<file path="config.mk">
export PLATFORM = ihp-sg13g2
export DESIGN_NAME = sgnl_debounce_flat
export DESIGN_NICKNAME = d
export VERILOG_FILES = /design/src/rtl/sgnl_debounce_if.sv /design/src/rtl/sgnl_debounce.sv /design/src/flat_wrapper.sv
export SDC_FILE = /design/constraint.sdc
export NUM_CORES = 1
export LEC_CHECK = 0
export BUFFER_PORTS_ARGS = -buffer_cell sg13g2_buf_1
export CORE_ASPECT_RATIO = 0.9
export CORE_UTILIZATION = 30
export DETAILED_ROUTE_END_ITERATION = 12
export PLACE_DENSITY = 0.54
export SLEW_MARGIN = 20
export SYNTH_ARGS = -nofsm -noshare
export SYNTH_HDL_FRONTEND = slang
export SYNTH_SLANG_ARGS = --single-unit
</file>
<file path="constraint.sdc">
create_clock -name i_clk -period 1 [get_ports i_clk]
set_input_delay 0.1 -clock i_clk [delete_from_list [all_inputs] [get_ports i_clk]]
set_output_delay 0.1 -clock i_clk [all_outputs]
set_load 0.1 [all_outputs]
</file>
<file path="src/rtl/sgnl_debounce_if.sv">
// sgnl_debounce_if: signal bundle between a raw input source and the debouncer.
// The master drives the raw level and clear; the slave returns the clean level.
interface sgnl_debounce_if #(
   parameter int p_glitch_width = 8
);
   logic                      i_sgnl;
   logic                      i_glitch_clr;
   logic                      o_sgnl;
   logic                      o_rise;
   logic                      o_fall;
   logic [p_glitch_width-1:0] o_glitch_cnt;

   modport master (
      output i_sgnl,
      output i_glitch_clr,
      input  o_sgnl,
      input  o_rise,
      input  o_fall,
      input  o_glitch_cnt
   );

   modport slave (
      input  i_sgnl,
      input  i_glitch_clr,
      output o_sgnl,
      output o_rise,
      output o_fall,
      output o_glitch_cnt
   );
endinterface

</file>
<file path="src/rtl/sgnl_debounce.sv">
// sgnl_debounce: synchronises a raw bouncing input and qualifies level changes.
// Emits a clean level, edge pulses and a saturating rejected-glitch count.
module sgnl_debounce #(
   parameter int p_sync_stages     = 2,
   parameter int p_debounce_cycles = 16,
   parameter int p_glitch_width    = 8
) (
   input  logic             i_clk,
   input  logic             i_rst,
   sgnl_debounce_if.slave   bus
);
   localparam int CW = $clog2(p_debounce_cycles);
   localparam logic [CW-1:0] CNT_LAST =
      CW'(p_debounce_cycles - 1);
   localparam logic [CW-1:0] CNT_ONE = CW'(1);

   typedef enum logic [1:0] {
      S_LOW      = 2'd0,
      S_RISE_CHK = 2'd1,
      S_HIGH     = 2'd2,
      S_FALL_CHK = 2'd3
   } state_t;

   logic [p_sync_stages-1:0]  sync_q;
   logic                      syn;
   state_t                    state;
   logic [CW-1:0]             cnt;
   logic                      sgnl_q;
   logic                      rise_q;
   logic                      fall_q;
   logic                      glitch_evt;
   logic [p_glitch_width-1:0] glitch_cnt;

   assign syn = sync_q[p_sync_stages-1];

   // A candidate level that reverts before qualifying is a glitch.
   assign glitch_evt = ((state == S_RISE_CHK) && !syn) ||
                       ((state == S_FALL_CHK) &&  syn);

   // Shift the raw input through the synchroniser chain.
   always_ff @(posedge i_clk or negedge i_rst) begin
      if (!i_rst) begin
         sync_q <= '0;
      end else begin
         sync_q <= {sync_q[p_sync_stages-2:0], bus.i_sgnl};
      end
   end

   // Qualify level changes; outputs are registered alongside the state.
   always_ff @(posedge i_clk or negedge i_rst) begin
      if (!i_rst) begin
         state  <= S_LOW;
         cnt    <= '0;
         sgnl_q <= 1'b0;
         rise_q <= 1'b0;
         fall_q <= 1'b0;
      end else begin
         rise_q <= 1'b0;
         fall_q <= 1'b0;
         unique case (state)
            S_LOW: begin
               if (syn) begin
                  state <= S_RISE_CHK;
                  cnt   <= CNT_ONE;
               end
            end
            S_RISE_CHK: begin
               if (!syn) begin
                  state <= S_LOW;
                  cnt   <= '0;
               end else if (cnt == CNT_LAST) begin
                  state  <= S_HIGH;
                  cnt    <= '0;
                  sgnl_q <= 1'b1;
                  rise_q <= 1'b1;
               end else begin
                  cnt <= cnt + 1'b1;
               end
            end
            S_HIGH: begin
               if (!syn) begin
                  state <= S_FALL_CHK;
                  cnt   <= CNT_ONE;
               end
            end
            S_FALL_CHK: begin
               if (syn) begin
                  state <= S_HIGH;
                  cnt   <= '0;
               end else if (cnt == CNT_LAST) begin
                  state  <= S_LOW;
                  cnt    <= '0;
                  sgnl_q <= 1'b0;
                  fall_q <= 1'b1;
               end else begin
                  cnt <= cnt + 1'b1;
               end
            end
            default: begin
               state <= S_LOW;
               cnt   <= '0;
            end
         endcase
      end
   end

   // Count rejected glitches, saturating; clear wins over a new event.
   always_ff @(posedge i_clk or negedge i_rst) begin
      if (!i_rst) begin
         glitch_cnt <= '0;
      end else if (bus.i_glitch_clr) begin
         glitch_cnt <= '0;
      end else if (glitch_evt && (glitch_cnt != '1)) begin
         glitch_cnt <= glitch_cnt + 1'b1;
      end
   end

   assign bus.o_sgnl       = sgnl_q;
   assign bus.o_rise       = rise_q;
   assign bus.o_fall       = fall_q;
   assign bus.o_glitch_cnt = glitch_cnt;
endmodule

</file>
<file path="src/flat_wrapper.sv">
// flat-port wrapper written by rule: the top's interface ports become plain ports
module sgnl_debounce_flat 
#(
   parameter int p_sync_stages     = 2,
   parameter int p_debounce_cycles = 16,
   parameter int p_glitch_width    = 8
)
  (i_clk, i_rst, bus_i_sgnl, bus_i_glitch_clr, bus_o_sgnl, bus_o_rise, bus_o_fall, bus_o_glitch_cnt);
  sgnl_debounce_if #(.p_glitch_width(p_glitch_width)) bus_i ();
  input  logic i_clk;
  input  logic i_rst;
  input wire logic [$bits(bus_i.i_sgnl)-1:0] bus_i_sgnl;
  input wire logic [$bits(bus_i.i_glitch_clr)-1:0] bus_i_glitch_clr;
  output wire logic [$bits(bus_i.o_sgnl)-1:0] bus_o_sgnl;
  output wire logic [$bits(bus_i.o_rise)-1:0] bus_o_rise;
  output wire logic [$bits(bus_i.o_fall)-1:0] bus_o_fall;
  output wire logic [$bits(bus_i.o_glitch_cnt)-1:0] bus_o_glitch_cnt;
  assign bus_i.i_sgnl = bus_i_sgnl;
  assign bus_i.i_glitch_clr = bus_i_glitch_clr;
  assign bus_o_sgnl = bus_i.o_sgnl;
  assign bus_o_rise = bus_i.o_rise;
  assign bus_o_fall = bus_i.o_fall;
  assign bus_o_glitch_cnt = bus_i.o_glitch_cnt;
  sgnl_debounce #(.p_sync_stages(p_sync_stages), .p_debounce_cycles(p_debounce_cycles), .p_glitch_width(p_glitch_width)) u_core (.i_clk(i_clk), .i_rst(i_rst), .bus(bus_i));
endmodule
</file>
==> flow_summary.toml <==
[sta]
maxSlewHeadroom_pct = 90.8
fanout_violations = 0
max_freq_mhz = 1050
clock-skew-final_ns = 0.00310
hold_ws_ns = 0.113
hold_violations = 0
fin_crit_sh_pct = 94.8
finalSetupViolations = 0
slew_violations = 0
fin_setup_tns_ns = 0
fin_crit_ns = 0.948
worst_pin_slew_ns = 0.231

[placement]
port_buffers = 14
dpl.cell_count = 107
hpwl_um = 1890
gp_congestion = 0.474

[layout]
multiInputGateArea_sq_um = 619
final_util_pct = 38.9
final_layout_size_suffix_gt1_share_pct = 25.6
final_cell_count_no_fill = 117
nNetsFinal = 120
regArea_sq_um = 945
area_growth_pct = 20.9
nFillCells = 311
n_antenna_cell = 0

[routing]
postRouteAntennaNets = 0
top_layer = "Metal5"
metal4_wirelength_um = 18
route.detailed.drc = 0
vias = 685
drt_iter0_drc = 35
metal3_length_um = 1240
wl_per_cell_um = 21.5
drt_first_pass_iters = 4
drt_wl_total_um = 2510
metal2_length_um = 1250
avgViaCountPerCell = 5.85

[power]
p_sw_share_pct = 15.7
p_comb_share_pct = 4.7
power.leakage_uw = 0.193
p_sw_uw = 239
seqPwrFrac_pct = 70.0
power_density_nw_per_um2 = 803
p_int_uw = 1290
ir_worst_vdd_mv = 3.82
p_clk_share_pct = 25.3
finalPower_uw = 1520

[critical_path]
critical_path_class = "flop to flop"
startpoint_type = "flop"
required_ns = 1.06
crit_arrival_ns = 1.01
max_stage_delay_ns = 0.23
slowest_stage = "dfrbpq_1"
crit_path_max_fanout = 5
crit_chain = "xnor2_1 > nand4_1 > buf_4 > or3_1 > a21oi_1"
cp-end-kind = "flop"

[die]
die_y_um = 104
die-area_sq_um = 11500
io_pins = 15
coreArea_sq_um = 4870
n_tap_cell = 0
num_rows = 17
fp.dieW_um = 111
initial_core_util_pct = 32.2

[yosys]
yosysSeqAreaShare_pct = 59.3
syn-instance-count = 86
synth_top_area_share_pct = 59.3
synthMostInstantiatedCell = "dfrbpq_1"
synth_seq_cells = 19
syn_avg_cell_area_sq_um = 18.2
syn_area_sq_um = 1570
syn_nets = 90
synthTopCellsByCount = "dfrbpq_1 (19), a21oi_1 (9), nand2_1 (8), nand3_1 (8), o21ai_1 (7)"
yosysWarnings = 1
yosysTopAreaCell = "dfrbpq_1"
ys_dominant_reg_cell = "dfrbpq_1"
ys_types = 21
yosys-top-cells-area = "dfrbpq_1 (59%), a21oi_1 (5.2%), nand3_1 (4.6%), o21ai_1 (4.0%), nand2_1 (3.7%)"

[clock_network]
h-tree-depth = 2
clk_path_buf_depth = 2
clk_latency_ns = 0.19
clk_pin_slew_ns = 0.04
cts_root_buf = "buf_4"
cts_tree = "built"
cts.sinks = 19
numCtsBuffers = 5

[global_route]
grt_max_degree = 9
grt_pass1_wl_um = 4180
grt_pass1_vias = 733
grtUsageTotal_pct = 3.40
grt_overflow = 0
antenna_found_initial = 0

[flow_run]
drv_cap = 0

[run_status]
outcome = "completed"

[hold_path]
hold_class = "input pin to flop"
[layout make-up]
type | count | area share, %
Sequential cell | 19 | 49.8
Multi-Input combinational cell | 61 | 32.6
Timing Repair Buffer | 25 | 11.6
Clock buffer | 7 | 4.59
Inverter | 4 | 1.15
Clock inverter | 1 | 0.287
[layout by cell type (no fill, tap or decap), types with 2 or more instances in the layout]
master	n
buf_2	12
nor2b_1	2
xor2_1	3
nand2_2	2
and4_1	2
nor2_1	6
inv_1	5
dfrbpq_1	11
o21ai_1	7
and3_1	2
xnor2_1	2
nand3_1	8
nand2_1	6
a21oi_1	9
buf_4	6
buf_1	13
nor3_1	6
dfrbpq_2	8
[state kept, by name (all words and copies together) (netlist names)]
| signal | flops |
|---|---|
| u_core.bus.o_sgnl | 1 |
| u_core.state | 2 |
| u_core.sync_q | 2 |
| u_core.bus.o_rise | 1 |
| u_core.cnt | 4 |
| u_core.bus.o_fall | 1 |
| u_core.bus.o_glitch_cnt | 8 |
[path summary, 6_finish.rpt]
kind | start | endpoint | slack, ns | cells past startpoint
worst max-delay path | u_core.state[1] | u_core.bus.o_glitch_cnt[2] | 0.05 | 5
worst min-delay path | bus_i_glitch_clr | u_core.bus.o_glitch_cnt[2] | 0.11 | 2
worst max register to register | u_core.state[1] | u_core.bus.o_glitch_cnt[2] | 0.05 | 5
worst min register to register | u_core.sync_q[0] | u_core.sync_q[1] | 0.20 | 0
max in group asynchronous | i_rst | u_core.cnt[2] | 0.55 | 2
min in group asynchronous | i_rst | u_core.bus.o_glitch_cnt[3] | 0.16 | 1
[kinds of logic after synthesis]
logic type	after synthesis	synth area share [%]
xor+xnor	5	4.62
mux	1	1.16
flops	19	59.3
simple gates	38	22.4
compound gates	17	10.1
buf+inv	6	2.43
[stage by stage]
step	worst slack, ns	cell area (sq um)
after floorplan	-0.00276	1600
after detailed placement	0.0255	1770
final	0.0520	1900
after global routing	-0.0202	1900
after global placement	0.0798	1770
after CTS	0.00805	1880
[routing by layer]
| metal | up-vias | GRT usage [%] |
|---|---|---|
| Metal3 | 4 | 5.93 |
| Metal2 | 300 | 7.88 |
| Metal4 | 2 | 0 |
| Metal5 | - | 0 |
| Metal1 | 379 | - |
[critical path: cells and delay by family (launching register included)]
kind | cells | cell delay, ns
AND/OR/NAND/NOR | 2 | 0.28
flip-flops | 1 | 0.23
XOR/XNOR | 1 | 0.13
buffers and inverters | 1 | 0.11
AO/OA/AOI/OAI | 1 | 0.07
[what timing repair did]
item                                   CTS  global route
resized for setup                        0             1
setup buffers                            0             1
hold buffers                             1             0
endpoints found under the hold margin    1             0
setup endpoints to repair                0             4
[power groups by stage]
stage          clock [uW]  combinational (uW)  sequential (uW)
4_1_cts               400                71.9             1070
5_1_grt               432                79.7             1070
6_report              386                71.7             1070
2_1_floorplan           0                31.6             1090
3_3_place_gp            0                69.0             1080
3_5_place_dp            0                69.3             1080
No activity file was read; power rests on OpenSTA's default activity.
